$ cat src/rtl/gumnut_fetch_unit.sv
// Gumnut instruction-fetch front end.
// A Wishbone-classic fetch master keeps a small prefetch FIFO topped up with
// {pc, instruction} pairs. Redirects flush the FIFO; a fetch that is still in
// flight when a redirect arrives is allowed to finish on the bus (DRAIN) and
// its data is thrown away.
module gumnut_fetch_unit #(
    parameter int              AW         = 12,
    parameter int              IW         = 18,
    parameter int              DEPTH      = 4,
    parameter logic [AW-1:0]   RESET_ADDR = '0
) (
    input  logic                     clk_i,
    input  logic                     rst_i,
    input  logic                     clkEn_i,
    output logic                     inst_cyc_o,
    output logic                     inst_stb_o,
    output logic [AW-1:0]            inst_addr_o,
    input  logic [IW-1:0]            inst_dat_i,
    input  logic                     inst_ack_i,
    input  logic                     pc_load_i,
    input  logic [AW-1:0]            pc_target_i,
    output logic                     inst_valid_o,
    output logic [IW-1:0]            inst_o,
    output logic [AW-1:0]            inst_pc_o,
    input  logic                     inst_ready_i,
    output logic [$clog2(DEPTH):0]   fifo_level_o
);

    localparam int PW = $clog2(DEPTH);
    localparam int CW = PW + 1;
    localparam logic [CW-1:0] FULL_LVL = CW'(DEPTH);

    typedef enum logic [1:0] {
        ST_IDLE,   // no bus cycle open
        ST_REQ,    // bus cycle open, data will be kept
        ST_DRAIN   // bus cycle open for a request made before a redirect
    } state_t;

    state_t               r_state;
    state_t               w_state_next;
    logic                 r_stb;
    logic [AW-1:0]        r_addr;
    logic [AW-1:0]        w_addr_next;
    logic [AW-1:0]        r_fetch_pc;
    logic [AW-1:0]        w_fetch_pc_next;

    logic [AW+IW-1:0]     r_mem [DEPTH];
    logic [PW-1:0]        r_rd_ptr;
    logic [PW-1:0]        r_wr_ptr;
    logic [CW-1:0]        r_count;
    logic [CW-1:0]        w_count_next;

    logic                 w_ack;
    logic                 w_flush;
    logic                 w_push;
    logic                 w_pop;
    logic                 w_space;

    // Bus handshake and FIFO bookkeeping for this cycle.
    always_comb begin
        w_ack   = r_stb & inst_ack_i;
        w_flush = pc_load_i;
        w_push  = (r_state == ST_REQ) & w_ack & ~pc_load_i;
        // A pop that coincides with a flush has no effect of its own.
        w_pop   = inst_ready_i & (r_count != '0) & ~w_flush;
        if (w_flush) begin
            w_count_next = '0;
        end else begin
            w_count_next = r_count + CW'(w_push) - CW'(w_pop);
        end
        w_space = (w_count_next < FULL_LVL);
    end

    // Fetch FSM next-state and next request address.
    always_comb begin
        // NOTE: every output of this block gets a default first, so no path
        // leaves a variable unassigned and no latch is inferred.
        w_state_next    = r_state;
        w_addr_next     = r_addr;
        w_fetch_pc_next = r_fetch_pc;
        unique case (r_state)
            ST_IDLE: begin
                if (pc_load_i) begin
                    w_fetch_pc_next = pc_target_i;
                    w_addr_next     = pc_target_i;
                    w_state_next    = ST_REQ;
                end else if (w_space) begin
                    w_addr_next  = r_fetch_pc;
                    w_state_next = ST_REQ;
                end
            end
            ST_REQ: begin
                if (w_ack && !pc_load_i) begin
                    w_fetch_pc_next = r_addr + AW'(1);
                    if (w_space) begin
                        w_addr_next = r_addr + AW'(1);
                    end else begin
                        w_state_next = ST_IDLE;
                    end
                end else if (w_ack && pc_load_i) begin
                    // Returned word belongs to the old stream: drop it and
                    // start the new stream on the very next bus cycle.
                    w_fetch_pc_next = pc_target_i;
                    w_addr_next     = pc_target_i;
                end else if (pc_load_i) begin
                    // Wishbone cycles are never aborted; wait for the ack.
                    w_fetch_pc_next = pc_target_i;
                    w_state_next    = ST_DRAIN;
                end
            end
            ST_DRAIN: begin
                if (pc_load_i) begin
                    w_fetch_pc_next = pc_target_i;
                end
                if (w_ack) begin
                    w_addr_next  = pc_load_i ? pc_target_i : r_fetch_pc;
                    w_state_next = ST_REQ;
                end
            end
            default: begin
                w_state_next = ST_IDLE;
            end
        endcase
    end

    // Fetch FSM state, strobe and address registers.
    always_ff @(posedge clk_i) begin
        // NOTE: sequential state uses non-blocking assignments so every
        // register samples the pre-edge values of the others.
        if (rst_i) begin
            r_state    <= ST_IDLE;
            r_stb      <= 1'b0;
            r_addr     <= RESET_ADDR;
            r_fetch_pc <= RESET_ADDR;
        end else if (clkEn_i) begin
            r_state    <= w_state_next;
            r_stb      <= (w_state_next != ST_IDLE);
            r_addr     <= w_addr_next;
            r_fetch_pc <= w_fetch_pc_next;
        end
    end

    // FIFO pointers and occupancy.
    always_ff @(posedge clk_i) begin
        if (rst_i) begin
            r_rd_ptr <= '0;
            r_wr_ptr <= '0;
            r_count  <= '0;
        end else if (clkEn_i) begin
            if (w_flush) begin
                r_rd_ptr <= '0;
                r_wr_ptr <= '0;
            end else begin
                if (w_push) begin
                    r_wr_ptr <= r_wr_ptr + PW'(1);
                end
                if (w_pop) begin
                    r_rd_ptr <= r_rd_ptr + PW'(1);
                end
            end
            r_count <= w_count_next;
        end
    end

    // FIFO storage: write the acknowledged word at the tail.
    always_ff @(posedge clk_i) begin
        // NOTE: the storage array has no reset; entries are only read while
        // the count says they hold data, so only pointers and count reset.
        if (clkEn_i && w_push) begin
            r_mem[r_wr_ptr] <= {r_addr, inst_dat_i};
        end
    end

    assign inst_cyc_o              = r_stb;
    assign inst_stb_o              = r_stb;
    assign inst_addr_o             = r_addr;
    assign {inst_pc_o, inst_o}     = r_mem[r_rd_ptr];
    assign inst_valid_o            = (r_count != '0);
    assign fifo_level_o            = r_count;

endmodule

$ cat config.mk
export PLATFORM = ihp-sg13g2
export DESIGN_NAME = gumnut_fetch_unit
export DESIGN_NICKNAME = d
export VERILOG_FILES = /design/src/rtl/gumnut_fetch_unit.sv
export SDC_FILE = /design/constraint.sdc
export NUM_CORES = 1
export LEC_CHECK = 0
export BUFFER_PORTS_ARGS = -buffer_cell sg13g2_buf_2
export CAP_MARGIN = 30
export CORE_UTILIZATION = 35
export CTS_CLUSTER_SIZE = 8
export DETAILED_ROUTE_END_ITERATION = 8
export PLACE_DENSITY_LB_ADDON = 0.05
export SETUP_SLACK_MARGIN = 0.02
export SYNTH_ARGS = -nofsm -noshare
export SYNTH_HDL_FRONTEND = slang
export SYNTH_SLANG_ARGS = --single-unit
$ cat constraint.sdc
create_clock -name clk_i -period 1.9 [get_ports clk_i]
set_input_delay 0 -clock clk_i [delete_from_list [all_inputs] [get_ports clk_i]]
set_output_delay 0 -clock clk_i [all_outputs]
set_load 0.01 [all_outputs]
==> impl_metrics.py, run 1 <==
metrics = {
    "run_status": {
        "status": "finished with violations",
        "violations": "fanout limit",
    },
    "sta": {
        "hold_viol": 0,
        "max_slew_margin_pct": 83.4,
        "max_freq_mhz": 618,
        "finalClockSkew_ps": 6.81,
        "rsz0062_at_grt": "no",
        "fin_ws_ps": 281,
        "period_share_pct": 85.2,
        "holdWs_ps": 40.2,
        "worst_pin_slew_ps": 417,
        "drv_fanout": 1,
        "setup_viol": 0,
        "fin_crit_ps": 1620,
        "finalSetupTns_ps": 0,
        "finalMaxSlewViolations": 0,
    },
    "clocking": {
        "cts-htree-levels": 5,
        "cts.reportedPaths.clkPinSlew_ps": 30,
        "post_cts.repair.setup_buffers": 0,
        "cts_root_buf": "buf_8",
        "clk_latency_ps": 370,
        "ctsHoldBuffers": 34,
        "clock_path_buffers": 3,
        "clock_sinks": 156,
        "numCtsBuffers": 49,
        "cts_tree": "done",
        "cts.repair.resized": 0,
    },
    "hold_path": {
        "min_from": "inst_ack_i",
        "hold_class": "input port to flop",
    },
    "cells_and_area": {
        "final_cells": 947,
        "final_nets": 981,
        "antenna_cells": 0,
        "areaGrowthSynthToFinish_pct": 26.9,
        "fin_area_sq_mm": 0.0178,
        "fin_util_pct": 45.4,
        "drive_gt1_share_pct": 16.2,
    },
    "global_routing": {
        "antenna_found_initial": 0,
        "grt_pass1_wl_mm": 42.7,
        "grt_pass1_vias": 6053,
        "grt_max_degree": 17,
        "grt_use_total_pct": 6.73,
        "grt-ovfl-total": 0,
    },
    "logic_synthesis": {
        "yosys-top-cells-count": "dfrbpq_1 (156), mux2_1 (120), o21ai_1 (44)",
        "netlist-cell-type-count": 36,
        "synth_area_leader_cell": "dfrbpq_1",
        "synth_seq_cells": 156,
        "yosysSeqAreaShare_pct": 54.5,
        "yosysTopAreaCellShare_pct": 54.5,
        "ys_top_cells_by_area": "dfrbpq_1 (54%), mux2_1 (16%), mux4_1 (8.1%), o21ai_1 (2.8%), a21oi_1 (1.8%)",
        "synthMostInstantiatedCell": "dfrbpq_1",
        "ys_warn_count": 1,
        "syn_inst": 618,
        "syn_area_sq_mm": 0.0140,
        "avgSynthCellArea_sq_um": 22.7,
        "synthFlopType": "dfrbpq_1",
    },
    "floorplanning": {
        "taps": 0,
        "start_util_pct": 35.8,
        "fp-row-count": 52,
        "dieArea_sq_mm": 0.0553,
        "num_io_pins": 84,
        "coreArea_sq_mm": 0.0392,
        "dieHeight_um": 235,
        "die_w_um": 235,
    },
    "pwr": {
        "clkPwrFrac_pct": 40.9,
        "leakagePower_nw": 1450,
        "power.total_mw": 8.82,
        "switching_share_pct": 16.2,
        "p_comb_share_pct": 6.0,
        "ir_drop_mv": 7.20,
        "power.density_mw_per_mm2": 495,
        "p_seq_share_pct": 53.0,
        "p_switching_mw": 1.43,
        "p_int_mw": 7.39,
    },
    "place": {
        "dpl.cell_count": 860,
        "port_buffers": 83,
        "dp_hpwl_mm": 20.3,
        "place.gp.congestion": 0.487,
        "place_area_sq_mm": 0.0157,
        "post-place-ws_ps": 282,
    },
    "critical_path": {
        "crit_start": "inst_cyc_o",
        "max_stage_delay_ps": 280,
        "crit_chain": "nand3_1, nor3_2, and2_2, nor2b_2, buf_1, mux2_1",
        "cp_data_arrival_time_ps": 1860,
        "criticalPathCategory": "flop to flop",
        "cp_max_fo": 7,
        "critical-path-top-delay-family": "simple AND/OR/NAND/NOR gates",
        "critPathCaptureType": "flop",
        "cp-start-kind": "flop",
        "crit_buf_inv": 1,
        "r2r-start": "inst_cyc_o",
        "required_ps": 2140,
        "ff2ff_setup_slack_ps": 280,
        "cp_slowest_cell": "nand3_1",
    },
    "detailed_routing": {
        "via_per_inst": 5.69,
        "vias": 5392,
        "ant_nets": 0,
        "drc": 0,
        "dr.pass1.iters": 4,
        "first_iter_violations": 252,
        "wirelength_mm": 27.3,
        "wl_per_cell_um": 28.8,
    },
    "flow_run": {
        "timing.max_cap.violations": 0,
    },
}
## layer usage
metal / global-route usage, % / wire length (um) / vias up
Metal5: 0 / 0 / -
Metal4: 0.102 / 430 / 0
Metal3: 11.3 / 12500 / 65
Metal2: 16.0 / 14400 / 2450
Metal1: - / - / 2877
## kinds of logic (layout without fill, tap and decap cells)
group | after synthesis | count (layout) | share of synthesized area, %
and+or+nand+nor | 115 | 115 | 7.36
muxes | 150 | 150 | 23.7
AOI/OAI and AO/OA | 106 | 106 | 7.68
xor gates and xnor gates | 10 | 10 | 1.03
DFF | 156 | 156 | 54.5
other | 1 | 156 | 0.0517
buffers and inverters | 80 | 254 | 5.75
## layout by cell type (no fill, tap or decap), types with 6 or more instances in the layout
cell,netlist,final
dfrbpq_1,156,156
tiehi,1,156
mux2_1,120,120
buf_2,10,91
buf_1,27,51
o21ai_1,44,44
buf_8,8,35
dlygate4sd3_1,0,34
mux4_1,30,30
nor2_1,29,29
a21oi_1,28,28
inv_1,22,26
nand2_1,24,24
a22oi_1,16,16
buf_16,1,16
nand3_1,12,12
a221oi_1,12,12
nand2b_1,9,9
xnor2_1,8,8
nor3_1,6,6
or2_1,6,6
a21o_1,6,6
## state kept, by name, summed over array words and instances, names as in the netlist, named ones only
name / cells
r_rd_ptr: 2
fifo_level_o: 3
inst_addr_o: 12
r_fetch_pc: 12
r_state: 2
inst_cyc_o: 1
r_mem: 120
r_wr_ptr: 2
## tightest hold or removal path: stages
cell and delay, ps:
buf_2 60, nand2_1 70, and2_1 80, o21ai_1 80, a21oi_1 70
## final timing paths
kind                    to  cells past startpoint
min reg2reg  r_fetch_pc[5]                      2
max           r_mem[0][24]                      6
min             inst_cyc_o                      5
max reg2reg   r_mem[0][24]                      6
## power groups by stage
| stage | sequential, mW | clock [mW] | combinational, mW |
|---|---|---|---|
| detailed placement | 4.71 | 0 | 0.493 |
| floorplan | 4.68 | 0 | 0.328 |
| global placement | 4.71 | 0 | 0.492 |
| finish | 4.67 | 3.61 | 0.533 |
| CTS | 4.67 | 3.67 | 0.539 |
| global route | 4.68 | 3.84 | 0.594 |
## area by class of cell
cell class,instances,area [sq um]
fill,2308,21400
sequential,156,7640
multi-input combinational,381,5580
timing repair buffer,178,1800
clock buffer,49,1500
tie,156,1130
inverter,23,127
clock inverter,4,21.8
Power figures use the tool's default switching activity.
==> inputs of run 2 (changes only) <==
--- a/config.mk
+++ b/config.mk
@@ -8,9 +8,12 @@
 export BUFFER_PORTS_ARGS = -buffer_cell sg13g2_buf_2
 export CAP_MARGIN = 30
 export CORE_UTILIZATION = 35
+export CTS_BUF_LIST = sg13g2_buf_4 sg13g2_buf_8
 export CTS_CLUSTER_SIZE = 8
 export DETAILED_ROUTE_END_ITERATION = 8
+export GPL_ROUTABILITY_DRIVEN = 0
 export PLACE_DENSITY_LB_ADDON = 0.05
+export REMOVE_ABC_BUFFERS = 1
 export SETUP_SLACK_MARGIN = 0.02
 export SYNTH_ARGS = -nofsm -noshare
 export SYNTH_HDL_FRONTEND = slang
==> run 2 against run 1 <==
  * The run still ends with fanout limit unresolved
  * Worst hold slack lost 24 ps
  * Wire length grew 0.98%
  * Global-route usage is essentially flat
  * Largest cell class unchanged
  * Largest power group unchanged
==> impl_metrics.py, run 2 (same netlist as run 1, synthesis figures left out) <==
metrics = {
    "clocking": {
        "cts.repair.resized": 0,
        "cts_tree": "done",
        "post_cts.repair.setup_buffers": 0,
        "cts-htree-levels": 5,
        "ctsHoldBuffers": 34,
        "clock_path_buffers": 3,
        "clk_latency_ps": 300,
        "cts_root_buf": "buf_8",
        "numCtsBuffers": 49,
        "clock_sinks": 156,
        "cts.reportedPaths.clkPinSlew_ps": 30,
    },
    "sta": {
        "finalClockSkew_ps": 5.91,
        "finalMaxSlewViolations": 0,
        "worst_pin_slew_ps": 352,
        "max_slew_margin_pct": 86.0,
        "setup_viol": 0,
        "holdWs_ps": 16.1,
        "fin_crit_ps": 1640,
        "finalSetupTns_ps": 0,
        "period_share_pct": 86.2,
        "hold_viol": 0,
        "rsz0062_at_grt": "no",
        "max_freq_mhz": 610,
        "drv_fanout": 1,
    },
    "pwr": {
        "power.total_mw": 8.12,
        "power.density_mw_per_mm2": 465,
        "leakagePower_nw": 1460,
        "ir_drop_mv": 6.93,
    },
    "detailed_routing": {
        "wl_per_cell_um": 29.0,
        "wl_metal4_um": 357,
        "dr_wl_metal3_mm": 13.1,
        "vias": 5415,
        "wirelength_mm": 27.6,
        "wl_metal2_mm": 14.1,
        "via_per_inst": 5.71,
        "first_iter_violations": 196,
        "ant_nets": 0,
        "drc": 0,
        "dr.pass1.iters": 5,
    },
    "floorplanning": {
        "dieHeight_um": 235,
        "num_io_pins": 84,
        "start_util_pct": 35.8,
        "taps": 0,
        "die_w_um": 235,
        "coreArea_sq_mm": 0.0392,
        "fp-row-count": 52,
        "dieArea_sq_mm": 0.0553,
    },
    "global_routing": {
        "grt_use_total_pct": 6.71,
        "grt_pass1_vias": 6046,
        "grt_pass1_wl_mm": 42.5,
        "antenna_found_initial": 0,
        "grt_max_degree": 17,
        "grt-ovfl-total": 0,
    },
    "cells_and_area": {
        "areaGrowthSynthToFinish_pct": 24.4,
        "layout_common_cells": "dfrbpq_1 (156), tiehi (156), mux2_1 (120)",
        "largest_register": "r_mem",
        "drive_gt1_share_pct": 16.1,
        "final_nets": 983,
        "fin_util_pct": 44.5,
        "largest_register_ffs": 120,
        "fill_cells": 2322,
        "fin_area_sq_mm": 0.0175,
        "ff_latch_area_sq_mm": 0.00764,
        "antenna_cells": 0,
        "multi_input_area_sq_mm": 0.00558,
    },
    "flow_run": {
        "timing.max_cap.violations": 0,
    },
    "critical_path": {
        "max_stage_delay_ps": 280,
        "criticalPathCategory": "flop to flop",
        "cp_max_fo": 8,
        "cp_data_arrival_time_ps": 1820,
        "critPathCaptureType": "flop",
        "cp-start-kind": "flop",
        "cp_slowest_cell": "nor3_2",
        "crit_chain": "nand3_1, nor3_2, and2_2, nor2b_2, buf_2, mux2_1",
        "required_ps": 2080,
    },
    "run_status": {
        "violations": "fanout limit",
        "status": "finished with violations",
    },
    "hold_path": {
        "hold_class": "input port to flop",
    },
    "place": {
        "place_area_sq_mm": 0.0157,
        "port_buffers": 83,
        "dp_hpwl_mm": 20.5,
    },
}
==> run 2: changes by cell type in the layout (fill, tap and decap cells not counted), sizes merged <==
cell and change:
buf +2
==> run 2: worst max-delay path, delay by kind of cell (launching register included) <==
kind	cells	cell delay [ps]
flip-flops	1	220
AND/OR/NAND/NOR	4	870
buffers and inverters	1	230
multiplexers	1	190
==> run 2: per-stage QoR <==
stage	setup slack, ps	std cells
floorplan	-612	716
global placement	266	862
detailed placement	239	862
CTS	230	949
global route	100	949
finish	262	949
==> run 2: layer usage <==
| metal | track usage (%) | share of wire, % | up-vias |
|---|---|---|---|
| Metal1 | - | - | 2877 |
| Metal2 | 15.6 | 51 | 2467 |
| Metal3 | 11.6 | 47 | 71 |
| Metal4 | 0 | 1.3 | 0 |
| Metal5 | 0 | 0 | - |
==> run 2: where the power goes <==
| group | total (mW) | internal [mW] | switching [mW] |
|---|---|---|---|
| logic | 0.533 | 0.275 | 0.258 |
| clock network | 2.92 | 1.89 | 1.03 |
| registers | 4.67 | 4.61 | 0.0555 |
==> run 2: final cells by class <==
class | instances | area share, %
clock buffers | 49 | 6.62
clock inverters | 4 | 0.125
inverters | 23 | 0.727
multi-input cells | 381 | 31.9
flip-flops and latches | 156 | 43.8
tie cells | 156 | 6.49
repair buffers | 180 | 10.3
==> run 2: worst paths after layout <==
check | from | endpoint | slack, ps | cells past startpoint
worst max register to register | inst_cyc_o | r_mem[0][26] | 260 | 6
worst min-delay path | clkEn_i | r_fetch_pc[8] | 20 | 4
worst min register to register | r_fetch_pc[5] | r_fetch_pc[5] | 300 | 2
worst max-delay path | inst_cyc_o | r_mem[0][26] | 260 | 6
==> inputs of run 3 (changes only) <==
--- a/config.mk
+++ b/config.mk
@@ -5,12 +5,12 @@
 export SDC_FILE = /design/constraint.sdc
 export NUM_CORES = 1
 export LEC_CHECK = 0
-export BUFFER_PORTS_ARGS = -buffer_cell sg13g2_buf_2
 export CAP_MARGIN = 30
 export CORE_UTILIZATION = 35
 export CTS_BUF_LIST = sg13g2_buf_4 sg13g2_buf_8
 export CTS_CLUSTER_SIZE = 8
 export DETAILED_ROUTE_END_ITERATION = 8
+export DONT_BUFFER_PORTS = 1
 export GPL_ROUTABILITY_DRIVEN = 0
 export PLACE_DENSITY_LB_ADDON = 0.05
 export REMOVE_ABC_BUFFERS = 1
==> run 3 against run 2 <==
  * The flow still finishes with violations (fanout limit)
  * Count of clock-buffer cells in the layout is the same
  * Cell area is 4.1% lower
  * Cell count down 8.3%
  * Maximum frequency shrank 3.2%
  * Setup slack got worse by 53 ps
  * Core utilization decreased by 1.8 points
  * Sequential share of layout area rose by 1.9 points
==> impl_metrics.py, run 3 (same netlist as run 1, synthesis figures left out) <==
metrics = {
    "floorplanning": {
        "taps": 0,
        "coreArea_sq_mm": 0.0392,
        "start_util_pct": 35.8,
        "dieArea_sq_mm": 0.0553,
        "num_io_pins": 84,
        "dieHeight_um": 235,
        "fp-row-count": 52,
        "die_w_um": 235,
    },
    "run_status": {
        "status": "finished with violations",
        "violations": "fanout limit",
    },
    "detailed_routing": {
        "drc": 0,
        "ant_nets": 0,
        "vias": 5209,
        "wirelength_mm": 27.9,
        "dr.pass1.iters": 4,
        "via_per_inst": 5.99,
        "first_iter_violations": 221,
        "wl_per_cell_um": 32.1,
    },
    "clocking": {
        "cts.reportedPaths.clkPinSlew_ps": 30,
        "post_cts.repair.setup_buffers": 0,
        "cts.repair.resized": 0,
        "numCtsBuffers": 49,
        "clock_path_buffers": 3,
        "cts_tree": "done",
        "clk_latency_ps": 300,
        "cts_root_buf": "buf_8",
        "clock_sinks": 156,
        "ctsHoldBuffers": 36,
        "cts-htree-levels": 5,
    },
    "critical_path": {
        "critical-path-top-delay-family": "buffers and inverters",
        "cp_common_cell": "buf_1",
        "ff2ff_path_depth": 7,
        "critPathCaptureType": "flop",
        "cp-start-kind": "input port",
        "cp_max_fo": 8,
        "ff2ff_setup_slack_ps": 260,
        "worst-path-stages": 9,
        "cp_data_arrival_time_ps": 1870,
        "crit_chain": "dlygate4sd3_1, buf_1, inv_2, nand2_2, nor3_2, buf_1, and3_1, buf_1, mux2_1",
        "cp_slowest_cell": "dlygate4sd3_1",
        "required_ps": 2080,
        "max_stage_delay_ps": 420,
        "criticalPathCategory": "input port to flop",
        "crit_buf_inv": 5,
    },
    "hold_path": {
        "hold_class": "input port to flop",
        "whs_path_depth": 4,
    },
    "sta": {
        "rsz0062_at_grt": "no",
        "max_freq_mhz": 591,
        "hold_viol": 0,
        "period_share_pct": 89.0,
        "finalClockSkew_ps": 4.89,
        "fin_crit_ps": 1690,
        "worst_pin_slew_ps": 380,
        "max_slew_margin_pct": 84.9,
        "setup_viol": 0,
        "finalMaxSlewViolations": 0,
        "holdWs_ps": 22.6,
        "drv_fanout": 1,
    },
    "global_routing": {
        "grt_pass1_wl_mm": 42.2,
        "grt_pass1_vias": 5653,
        "grt_max_degree": 28,
        "grt-ovfl-total": 0,
        "grt_use_total_pct": 6.78,
        "antenna_found_initial": 0,
    },
    "place": {
        "dp_hpwl_mm": 20.1,
        "port_buffers": 0,
        "dpl.cell_count": 774,
    },
    "pwr": {
        "power.total_mw": 8.02,
        "power.density_mw_per_mm2": 479,
        "leakagePower_nw": 1500,
        "ir_drop_mv": 11.9,
    },
    "cells_and_area": {
        "final_cells": 870,
        "areaGrowthSynthToFinish_pct": 19.3,
        "drive_gt1_share_pct": 8.16,
        "fill_cells": 2307,
        "largest_register": "r_mem",
        "final_nets": 904,
        "layout_common_cells": "dfrbpq_1 (156), tiehi (156), mux2_1 (120)",
        "largest_register_ffs": 120,
        "antenna_cells": 0,
    },
    "flow_run": {
        "timing.max_cap.violations": 0,
    },
}
[run 3: cell types whose count changed in the layout (fill, tap and decap cells not counted)]
cell           change
buf_2             -82
dlygate4sd3_1      +2
buf_1              +1
buf_4              +1
buf_8              -1
[run 3: stage by stage]
stage	TNS (ps)	area (sq um)	worst slack [ps]	util, %
3_5_place_dp	0	14900	281	38.0
6_report	0	16700	208	42.7
2_1_floorplan	-18840	14500	-612	-
4_1_cts	0	16700	221	42.5
5_1_grt	0	16700	89.3	42.7
3_3_place_gp	0	14900	275	38.0
[run 3: worst min-delay path, cell delays in order]
cell,delay (ps)
nand2_1,40
and2_1,90
o21ai_1,60
a21oi_1,70
[run 3: final timing paths]
kind | to | startpoint
worst min-delay path | inst_cyc_o | inst_ack_i
worst max register to register | inst_addr_o[11] | inst_cyc_o
worst max-delay path | r_mem[3][28] | pc_load_i
worst min register to register | r_fetch_pc[6] | r_fetch_pc[6]
[run 3: final cells by class]
cell class,instances,area [sq um],area share [%]
Clock buffer,49,1160,6.90
Inverter,23,127,0.758
Multi-Input combinational cell,381,5580,33.3
Timing Repair Buffer,101,1090,6.51
Tie cell,156,1130,6.76
Sequential cell,156,7640,45.6
Clock inverter,4,21.8,0.130
[run 3: metal layers]
metal | global-route usage [%] | vias up | wire [um]
Metal1 | - | 2724 | -
Metal2 | 15.5 | 2423 | 13800
Metal3 | 11.9 | 60 | 13600
Metal5 | 0 | - | 2
Metal4 | 0 | 2 | 487
[run 3: power by group]
group / switching, mW / internal (mW) / total, mW
registers: 0.0523 / 4.61 / 4.67
clock network: 1.01 / 1.89 / 2.91
logic: 0.241 / 0.207 / 0.449
total: 1.31 / 6.71 / 8.02
